===== config.mk =====
export PLATFORM = ihp-sg13g2
export DESIGN_NAME = mem_access_ctrl
export DESIGN_NICKNAME = d
export VERILOG_FILES = /design/src/rtl/mem_access_ctrl.sv
export SDC_FILE = /design/constraint.sdc
export NUM_CORES = 1
export LEC_CHECK = 0
export ABC_AREA = 1
export BUFFER_PORTS_ARGS = -buffer_cell sg13g2_buf_2
export CORE_ASPECT_RATIO = 0.75
export CORE_UTILIZATION = 52
export CTS_BUF_LIST = sg13g2_buf_2 sg13g2_buf_4 sg13g2_buf_8
export CTS_CLUSTER_SIZE = 8
export DETAILED_ROUTE_END_ITERATION = 10
export PLACE_DENSITY = 0.84
export SLEW_MARGIN = 5
export SYNTH_ARGS = -nofsm -noshare
export SYNTH_HDL_FRONTEND = slang
export SYNTH_SLANG_ARGS = --single-unit

===== constraint.sdc =====
create_clock -name clk -period 1.7 [get_ports clk]
set_clock_uncertainty 0.15 [all_clocks]
set_input_delay 0.17 -clock clk [delete_from_list [all_inputs] [get_ports clk]]
set_output_delay 0.17 -clock clk [all_outputs]
set_load 0.005 [all_outputs]

===== src/rtl/mem_access_ctrl.sv =====
// mem_access_ctrl: single-port CPU-to-RAM access sequencer with load timeout
//   clk, clr                : clock, asynchronous active-high reset
//   req, we, cpuAddr,
//   cpuWriteData            : CPU request (store when we=1, load otherwise)
//   reqReady, done, err,
//   cpuReadData             : idle flag, completion pulse, load timeout flag, load result
//   ramWriteEnable, ramAddr,
//   ramWriteData            : RAM write port
//   ramReadEnable,
//   ramReadAddr             : RAM read port request
//   ramDataReady,
//   ramReadData             : RAM read port response
module mem_access_ctrl #(
  parameter int width   = 16,
  parameter int length  = 8,
  parameter int timeout = 15
) (
  input  logic              clk,
  input  logic              clr,
  input  logic              req,
  input  logic              we,
  input  logic [length-1:0] cpuAddr,
  input  logic [width-1:0]  cpuWriteData,
  output logic              reqReady,
  output logic              done,
  output logic              err,
  output logic [width-1:0]  cpuReadData,
  output logic              ramWriteEnable,
  output logic              ramReadEnable,
  output logic [length-1:0] ramAddr,
  output logic [length-1:0] ramReadAddr,
  output logic [width-1:0]  ramWriteData,
  input  logic              ramDataReady,
  input  logic [width-1:0]  ramReadData
);
  localparam logic [2:0] IDLE    = 3'd0;
  localparam logic [2:0] WRITE   = 3'd1;
  localparam logic [2:0] READ    = 3'd2;
  localparam logic [2:0] WAIT    = 3'd3;
  localparam logic [2:0] CAPTURE = 3'd4;
  localparam logic [2:0] DONE    = 3'd5;

  logic [2:0]        state_q, state_d;
  logic [7:0]        cnt_q, cnt_d;
  logic              err_q, err_d;
  logic [width-1:0]  rdata_q, rdata_d;
  logic [width-1:0]  wdata_q, wdata_d;
  logic [length-1:0] waddr_q, waddr_d;
  logic [length-1:0] raddr_q, raddr_d;

  // Write and read address registers are separate so each port holds its
  // last strobed address while the other kind of access runs.
  always_comb begin
    state_d = state_q;
    cnt_d   = cnt_q;
    err_d   = err_q;
    rdata_d = rdata_q;
    wdata_d = wdata_q;
    waddr_d = waddr_q;
    raddr_d = raddr_q;
    case (state_q)
      IDLE: if (req) begin
        state_d = we ? WRITE : READ;
        waddr_d = we ? cpuAddr : waddr_q;
        wdata_d = we ? cpuWriteData : wdata_q;
        raddr_d = we ? raddr_q : cpuAddr;
      end
      WRITE: state_d = DONE;
      READ: begin
        cnt_d   = 8'd0;
        state_d = WAIT;
      end
      WAIT: begin
        cnt_d = cnt_q + 8'd1;
        // Ready on the final counted cycle still wins over the timeout.
        if (ramDataReady) state_d = CAPTURE;
        else if (cnt_d == 8'(timeout)) begin
          state_d = DONE;
          err_d   = 1'b1;
          rdata_d = '0;
        end
      end
      // Data is sampled one cycle after ready to tolerate RAM output delay.
      CAPTURE: begin
        rdata_d = ramReadData;
        err_d   = 1'b0;
        state_d = DONE;
      end
      DONE: begin
        err_d   = 1'b0;
        state_d = IDLE;
      end
      default: state_d = IDLE;
    endcase
  end

  always_ff @(posedge clk or posedge clr) begin
    if (clr) begin
      state_q <= IDLE;
      cnt_q   <= '0;
      err_q   <= 1'b0;
      rdata_q <= '0;
      wdata_q <= '0;
      waddr_q <= '0;
      raddr_q <= '0;
    end else begin
      state_q <= state_d;
      cnt_q   <= cnt_d;
      err_q   <= err_d;
      rdata_q <= rdata_d;
      wdata_q <= wdata_d;
      waddr_q <= waddr_d;
      raddr_q <= raddr_d;
    end
  end

  assign reqReady       = state_q == IDLE;
  assign done           = state_q == DONE;
  assign ramWriteEnable = state_q == WRITE;
  assign ramReadEnable  = (state_q == READ) || (state_q == WAIT);
  assign err            = err_q;
  assign cpuReadData    = rdata_q;
  assign ramAddr        = waddr_q;
  assign ramWriteData   = wdata_q;
  assign ramReadAddr    = raddr_q;
endmodule

==> run metrics, run 1 <==
largest cells by area after synthesis dfrbpq_1, nand2_1, mux2_1, o21ai_1, nand3_1; TritonCTS clock tree done; fraction of layout cells with a size suffix above 1 29.9%; RR Startpoint cnt_q[1]$_DFFE_PP0P_; DP HPWL a little under 8000 microns; Root Driver buf_4; Synth-to-Final Area Change 43.8%; Port-buffer cells a little under 100; initial antenna violation count 0; Relative slew margins about nine tenths; Crit. End Element register; Post-DRT Antenna Nets 0; failing checks fanout limit; Worst-path clk slew 30 ps; final hold viol count 0; syn nets about 300; Vias per Instance about 5.5; unrepaired setup endpoints after global routing no; Tmin final about 1600 ps; Slew Viols, Final 0; tap cell count 0; P_leak between 150 and 200 nW; type of the worst setup path reg -> reg; First DRT Iteration DRCs 191; # H-tree levels 4; GPL Wtd Cong ~0.55; cts bufs inserted 17; Yosys Warn Count 1; Yosys reg bits 60; Worst R2R Path Depth 8; flop2flop setup slack ~120 ps; Yosys top cell area share 62.9%; status finished with violations; placed insts 361; VDD IR max between 0.01 and 0.015 V; via count between 2000 and 2500; GRT Resource Usage Total 9.50%; Syn Area/Cell 18.7 sq um; top-count cell post-synth nand2_1; DRC 0; Synth Cell Area 4670 sq um; Power per Cell Area around 800 nW/um^2; CP required roughly 1800 ps; Metal2 WL 6340 microns; CORE AREA roughly 8600 sq um; vias in the first global route 2500; first-pass GRT wire length roughly 18000 microns; I/O pins 98; post-CTS sizing 0; final setup vio count 0; worst slew pin tran roughly 240 ps; diode count 0; max-fanout violation count 1; Startpoint Class register; Final nets roughly 470; Tcrit/Tclk final between 90% and 100%; routed wire length 11400 microns; synth unique cells 24; Mapped Cells 250; drt pass-1 iters 4; setup TNS 0 ps; reg-to-reg endpoint cpuReadData[0]$_DFFE_PP0P_; clock latency at the later pin of the worst-skew pair around 330 ps; worst path arrival time about 1600 ps; routed wl Metal3 roughly 4700 microns; largest net degree at the start of global routing 17; Clock Tree Buf Depth 2; DIE AREA 16900 sq um; max cap viols 0; Final Non-Filler Cells 425; top cells by count, synth nand2_1, dfrbpq_1, o21ai_1; WL Metal4 around 320 microns; die width 144 microns; DIE HEIGHT 117 microns; Clock Sink Count 60; Critical Path Fanout Max 8; Most used DFF post-synth dfrbpq_1; Remaining Overflow, GRT 0; Worst Hold Class in -> async; fmax 631 MHz; sequential element share of the synthesized area 62.9%; row count 21; Fin Hold WS around 39 ps; initial core utilization 54.0%; Synth area leader dfrbpq_1; Routed WL per cell around 27 microns
## cells by family (layout without fill, tap and decap cells)
| logic type | count (synthesis) | after routing | share of synthesized area [%] |
|---|---|---|---|
| DFF | 60 | 60 | 62.9 |
| AOI/OAI and AO/OA | 32 | 32 | 6.21 |
| buffers and inverters | 34 | 209 | 5.67 |
| muxes | 16 | 16 | 6.21 |
| and+or+nand+nor | 108 | 108 | 19.0 |
## timing repair
action | CTS | global route
setup buffers | 0 | 0
hold buffers | 43 | 0
endpoints found under the hold margin | 51 | 0
## where the power goes
part	switching [mW]	internal [mW]
Combinational	0.597	0.665
Clock	0.392	0.714
Sequential	0.242	2.74
## metal layers
layer / part of all wire [%] / track usage, % / vias up
Metal3: 41 / 13.7 / 54
Metal5: 0 / 0 / -
Metal1: - / - / 1212
Metal2: 56 / 25.7 / 1073
Metal4: 2.8 / 0.303 / 0
## state kept, by name (all words and copies together) (netlist names)
signal        flops
cpuReadData      16
ramWriteData     16
cnt_q             8
ramAddr           8
ramReadAddr       8
state_q           3
err               1
## per-stage QoR
| stage | util (%) | area, sq um | setup WS (ps) | total power, mW |
|---|---|---|---|---|
| after detailed placement | 64.8 | 5610 | 177 | 4.17 |
| after CTS | 77.7 | 6720 | 154 | 5.34 |
| final | 77.7 | 6720 | 115 | 5.35 |
| after global placement | 64.8 | 5610 | 258 | 4.11 |
| after global routing | 77.7 | 6720 | 8.09 | 5.62 |
| after floorplan | - | 4670 | 120 | 3.52 |
## layout make-up
type | instances | area (sq um)
Sequential cell | 60 | 2940
Fill cell | 323 | 1930
Timing Repair Buffer | 163 | 1750
Multi-Input combinational cell | 156 | 1470
Clock buffer | 17 | 392
Inverter | 25 | 149
Clock inverter | 4 | 21.8
## placed cells by master, fill, tap and decap left out, types with 3 or more instances in the layout
cell type,count
buf_2,98
nand2_1,62
dfrbpq_1,60
dlygate4sd3_1,43
inv_1,26
o21ai_1,25
buf_1,22
nand3_1,21
mux2_1,16
buf_8,16
nor2_1,8
a21oi_1,7
nor2_2,4
nand2_2,3
## worst max path at each step
stage	from	to	slack, ps	depth (start not counted)
after floorplan	clr	cnt_q[0]$_DFFE_PP0P_	120	1
after global placement	state_q[1]$_DFFE_PP0P_	cpuReadData[3]$_DFFE_PP0P_	260	10
after detailed placement	state_q[1]$_DFFE_PP0P_	cpuReadData[6]$_DFFE_PP0P_	180	10
after CTS	state_q[1]$_DFFE_PP0P_	cpuReadData[9]$_DFFE_PP0P_	150	10
after global routing	state_q[1]$_DFFE_PP0P_	cpuReadData[0]$_DFFE_PP0P_	8	10
final	cnt_q[1]$_DFFE_PP0P_	cpuReadData[0]$_DFFE_PP0P_	120	8
## critical path, stage by stage, from the launching register on
cell and delay [ps]:
dfrbpq_1 220, nand2_2 100, nor2_2 110, nand4_1 200, a21oi_1 170, nand3_1 170, buf_1 190, nand3_1 90
nand2_1 70
Power figures use the tool's default switching activity.
==> run 2, diff against run 1 <==
- ABC_AREA: 1 -> 0
==> run metrics, run 2 <==
DIE AREA 17000 sq um (+0.31%); vias in the first global route 2330 (-6.8%); initial core utilization 54.0% (about the same); Compound-Gate Fraction of Synth Area 7.30% (+1.1 points); Worst Hold Path Cells 5; VDD IR max 0.0115 V (-16%); Startpoint Class register; P_leak 188 nW (+2.3%); worst path arrival time 1120 ps (-520 ps); setup TNS 0 ps (unchanged); Vias per Instance 5.61 (+1.9%); Tmin final 1440 ps (-142 ps); Port-buffer cells 97 (unchanged); power share of the sequential group 54.0% (-1.8 points); CORE AREA 8690 sq um (+0.44%); Synth-to-Final Area Change 43.4%; diode count 0 (unchanged); Yosys reg bits 60 (unchanged); Slew Viols, Final 0 (unchanged); GRT Resource Usage Total 9.07% (-0.44 points); routed wire length 11100 microns (-2.6%); synth unique cells 26 (+8.3%); row count 21 (unchanged); slack of the critical path 257 ps (+142 ps); drt pass-1 iters 4 (unchanged); largest cells by area after synthesis dfrbpq_1, mux2_1, nand2_1, a21oi_1, a21o_1; Syn Area/Cell 21.5 sq um (+15%); Root Driver buf_4; Worst-path clk slew 30 ps (about the same); I/O pins 98 (unchanged); die width 145 microns (+0.16%); largest family of logic cells by synthesized area simple AND/OR/NAND/NOR gates; commonest cells after routing, fill and taps aside buf_2, dfrbpq_1, dlygate4sd3_1, nand2_1, mux2_1; fillers 327 (+1.2%); initial antenna violation count 0 (unchanged); Mapped Cells 218 (-13%); Crit. End Element output port; Sw Ratio 23.3% (+0.31 points); first-pass GRT wire length 16800 microns (-5.9%); failing checks fanout limit; Relative slew margins 90.9% (+0.49 points); top-count cell post-synth dfrbpq_1; max-fanout violation count 1 (unchanged); sequential element share of the synthesized area 62.6% (-0.27 points); final setup vio count 0 (unchanged); Synth area leader dfrbpq_1; DIE HEIGHT 117 microns (+0.15%); worst slew pin tran 229 ps (-12.4 ps); status finished with violations; clock latency at the later pin of the worst-skew pair 330 ps (about the same); Tcrit/Tclk final 84.9% (-8.4 points); max cap viols 0 (unchanged); Post-CTS Setup Repair Bufs 0 (unchanged); Clock Sink Count 60 (unchanged); tap cell count 0 (unchanged); Place WS 375 ps (+198 ps); First DRT Iteration DRCs 110 (-42%); Final nets 436 (-6.8%); Post-DRT Antenna Nets 0 (unchanged); GPL Wtd Cong 0.568 (+3.8%); fraction of the mapped netlist area in simple logic gates 13.4% (-5.6 points); via count 2204 (-5.8%); Most used DFF post-synth dfrbpq_1; Remaining Overflow, GRT 0 (unchanged); XOR/XNOR share of the synthesized area 0% (unchanged); largest net degree at the start of global routing 17 (unchanged); Worst Hold Class in -> reg; CP required 1380 ps (-380 ps); Synth Cell Area 4690 sq um (+0.43%); # H-tree levels 4 (unchanged); TritonCTS clock tree done; DP HPWL 7460 microns (-3.5%); Power per Cell Area 842 nW/um^2 (+5.7%); Yosys Warn Count 1 (unchanged); placed insts 327 (-9.4%); fmax 693 MHz (+9.8%); Critical Path Fanout Max 8 (unchanged); post-synthesis mux area share 12.8% (+6.5 points); Routed WL per cell 28.2 microns (+5.4%); final hold viol count 0 (unchanged); Internal Pwr Total 4.35 mW (+5.5%); Final Non-Filler Cells 393 (-7.5%); type of the worst setup path reg -> out; cts bufs inserted 17 (unchanged); syn nets 263 (-11%); DRC 0 (unchanged); Clock Tree Buf Depth 2 (unchanged); total chip power 5.67 mW (+5.9%); net load switching power 1.32 mW (+7.3%); unrepaired setup endpoints after global routing no; fraction of layout cells with a size suffix above 1 30.0% (+0.14 points); commonest non-fill, non-tap cell in the layout buf_2; Worst R2R Path Depth 5 (-3); Core Util, Final 77.5% (-0.22 points); clock network power share 19.8% (-0.9 points); top cells by count, synth dfrbpq_1, nand2_1, mux2_1; Yosys top cell area share 62.6% (-0.27 points); Comb power frac 26.2% (+2.6 points)
## run 2: changes by cell type after synthesis, moves of 3 or more
cell and change:
nor3_1 +3, inv_1 -17, nor2_2 -3, a21oi_1 +12, a21o_1 +7, mux2_1 +17, o21ai_1 -20, nand2b_1 +3
nand2_1 -21, nor2b_1 +6, nor2_1 -3, nand3_1 -18
## run 2: final cells by class
class / instances / area, sq um / share of cell area, %
inverter: 5 / 27.2 / 0.404
multi-input combinational: 142 / 1570 / 23.3
sequential: 60 / 2940 / 43.7
clock buffer: 17 / 392 / 5.82
clock inverter: 4 / 21.8 / 0.323
timing repair buffer: 165 / 1780 / 26.5
## run 2: repair_timing
action | 4_1_cts | 5_1_grt
resized for setup | 0 | 0
hold buffers | 45 | 0
endpoints found under the setup margin | 0 | 0
endpoints found under the hold margin | 50 | 0
## run 2: worst max-delay path: stages (launching register included)
cell and delay (ps):
dfrbpq_1 190, buf_1 160, nand2b_1 200, inv_1 130
buf_2 110
## run 2: stage by stage
| step | hold slack (ps) | cell area [sq um] |
|---|---|---|
| after floorplan | 121 | 4690 |
| after global placement | 137 | 5580 |
| after detailed placement | 141 | 5580 |
| after CTS | 23.6 | 6730 |
| after global routing | 48.0 | 6730 |
| final | 43.5 | 6730 |
## run 2: final timing paths
kind | start | to | slack, ps
worst min register to register | cpuReadData[0]$_DFFE_PP0P_ | cpuReadData[0]$_DFFE_PP0P_ | 150
worst max-delay path | state_q[1]$_DFFE_PP0P_ | ramReadEnable | 260
worst min-delay path | ramDataReady | state_q[1]$_DFFE_PP0P_ | 40
min in group asynchronous | clr | cpuReadData[13]$_DFFE_PP0P_ | 370
worst max register to register | cnt_q[4]$_DFFE_PP0P_ | cpuReadData[11]$_DFFE_PP0P_ | 270
max in group asynchronous | clr | ramAddr[0]$_DFFE_PP0P_ | 500
## run 2: kinds of logic after synthesis
logic type | after synthesis
muxes | 33
DFF | 60
buffers and inverters | 16
AOI/OAI and AO/OA | 34
and+or+nand+nor | 75
## run 2: routing by layer
metal / routed length (microns) / track usage, % / vias to the layer above
Metal4: 130 / 0 / 0
Metal5: 0 / 0 / -
Metal2: 6070 / 23.8 / 1023
Metal1: - / - / 1144
Metal3: 4900 / 13.8 / 37
## run 2: power by group through the flow
| stage | Sequential [mW] | Clock [mW] | Combinational (mW) |
|---|---|---|---|
| floorplan | 3.01 | 0 | 0.736 |
| global placement | 3.04 | 0 | 1.32 |
| detailed placement | 3.06 | 0 | 1.36 |
| CTS | 3.05 | 1.13 | 1.48 |
| global route | 3.11 | 1.20 | 1.62 |
| finish | 3.06 | 1.12 | 1.49 |
==> run 3, diff against run 2 <==
- clock period: 1.7 -> 1.4 ns (I/O delays scaled with it)
==> run metrics, run 3 (synthesis results as in run 2) <==
TritonCTS clock tree done; crit-path cells buf_2 > nor2b_1 > and2_1 > buf_2; Relative slew margins 90.6% (-0.22 points); Fin Hold WS 47.7 ps (+4.16 ps); GRT Resource Usage Total 9.74% (+0.67 points); final hold viol count 0 (unchanged); GRT busiest layer Metal2; max-fanout violation count 1 (unchanged); final setup vio count 0 (unchanged); Clock Tree Buf Depth 2 (unchanged); flop2flop setup slack 110 ps (-160 ps); Crit. End Element output port; commonest non-fill, non-tap cell in the layout buf_2; worst slew pin tran 235 ps (+5.52 ps); Routed WL per cell 30.2 microns (+6.9%); unrepaired setup endpoints after global routing no; diode count 0 (unchanged); grt Metal3 use 14.6% (+0.81 points); via count 2328 (+5.6%); initial antenna violation count 0 (unchanged); Port-buffer cells 97 (unchanged); status finished with violations; Synth-to-Final Area Change 43.4% (about the same); Slew Viols, Final 0 (unchanged); Critical Path Fanout Max 5 (-3); Metal4 Track Usage GR 0% (unchanged); Root Driver buf_4; tap cell count 0 (unchanged); type of the worst setup path reg -> out; RR Startpoint cnt_q[1]$_DFFE_PP0P_; Final nets 437 (+0.23%); die width 145 microns (unchanged); Slowest cell on crit path dfrbpq_1; drt pass-1 iters 4 (unchanged); P_leak 189 nW (+0.78%); Crit path buffers/inverters 2 (-1); fraction of layout cells with a size suffix above 1 31.2% (+1.2 points); Tmin final 1290 ps; row count 21 (unchanged); DRC 0 (unchanged); CP most frequent cell buf_2; Worst Hold Class in -> async; vias in the first global route 2394 (+2.7%); routed wire length 11900 microns (+7.2%); I/O pins 98 (unchanged); reg-to-reg endpoint cpuReadData[1]$_DFFE_PP0P_; cts bufs inserted 17 (unchanged); Tcrit/Tclk final 91.9%; Worst-path clk slew 30 ps (about the same); CP required 1110 ps (-270 ps); Post-DRT Antenna Nets 0 (unchanged); fmax 777 MHz; worst path arrival time 1000 ps (-120 ps); max cap viols 0 (unchanged); max incr delay on CP 220 ps (+20 ps); DIE HEIGHT 117 microns (unchanged); clock latency at the later pin of the worst-skew pair 330 ps (about the same); # H-tree levels 4 (unchanged); commonest cells after routing, fill and taps aside buf_2, dfrbpq_1, dlygate4sd3_1, nand2_1, mux2_1; Metal2 usage 25.8% (+2.1 points); setup TNS 0 ps (unchanged); failing checks fanout limit; CP delay by family, top simple AND/OR/NAND/NOR gates; initial core utilization 54.0% (unchanged); Vias per Instance 5.91 (+5.4%); fillers 326 (-0.31%); Worst R2R Path Depth 5 (unchanged); Startpoint Class register; First DRT Iteration DRCs 131 (+19%); Remaining Overflow, GRT 0 (unchanged); GPL Wtd Cong 0.554 (-2.5%); CORE AREA 8690 sq um (unchanged); Power per Cell Area 1030 nW/um^2 (+22%); VDD IR max 0.00834 V (-28%); DP HPWL 7610 microns (+2.0%); total chip power 6.90 mW (+22%); Clock Sink Count 60 (unchanged); first-pass GRT wire length 17900 microns (+6.7%); DIE AREA 17000 sq um (unchanged); largest net degree at the start of global routing 17 (unchanged)
-- run 3: tightest hold or removal path, delay by kind of cell --
family,cells,cell delay (ps)
buffers and inverters,3,250
-- run 3: how the worst max path moves through the flow --
stage | cells past startpoint | to | slack (ps) | start
after floorplan | 5 | cpuReadData[5]$_DFFE_PP0P_ | 280 | cnt_q[4]$_DFFE_PP0P_
after global placement | 5 | cpuReadData[2]$_DFFE_PP0P_ | 170 | cnt_q[1]$_DFFE_PP0P_
after detailed placement | 5 | cpuReadData[5]$_DFFE_PP0P_ | 140 | cnt_q[1]$_DFFE_PP0P_
after CTS | 4 | done | 60 | state_q[2]$_DFFE_PP0P_
after global routing | 5 | cpuReadData[1]$_DFFE_PP0P_ | 7 | cnt_q[1]$_DFFE_PP0P_
final | 4 | done | 110 | state_q[2]$_DFFE_PP0P_
-- run 3: through the flow --
| step | cell area [sq um] | std cells | utilization, % | setup slack [ps] |
|---|---|---|---|---|
| 2_1_floorplan | 4700 | 218 | - | 281 |
| 3_3_place_gp | 5610 | 330 | 64.6 | 166 |
| 3_5_place_dp | 5610 | 330 | 64.6 | 138 |
| 4_1_cts | 6730 | 394 | 77.5 | 59.9 |
| 5_1_grt | 6730 | 394 | 77.5 | 7.22 |
| 6_report | 6730 | 394 | 77.5 | 113 |
-- run 3: repair_timing --
action	CTS	global route
resized for setup	0	1
hold endpoints to repair	52	0
endpoints found under the setup margin	0	1
hold buffers	43	0
setup buffers	0	0
-- run 3: cell type report --
type	instances	area [sq um]	area share [%]
repair buffers	166	1780	26.4
inverters	5	29.0	0.431
multi-input cells	142	1570	23.3
flip-flops and latches	60	2940	43.7
clock inverters	4	21.8	0.323
clock buffers	17	392	5.82
-- run 3: layer usage --
metal | wire (microns) | vias up
Metal2 | 6340 | 1125
Metal4 | 401 | 0
Metal1 | - | 1139
Metal5 | 0 | -
Metal3 | 5150 | 64
-- run 3: power by group --
group / internal [mW] / total (mW) / switching, mW
registers: 3.39 / 3.74 / 0.353
logic: 0.986 / 1.80 / 0.811
clock network: 0.868 / 1.36 / 0.496
total: 5.24 / 6.90 / 1.66
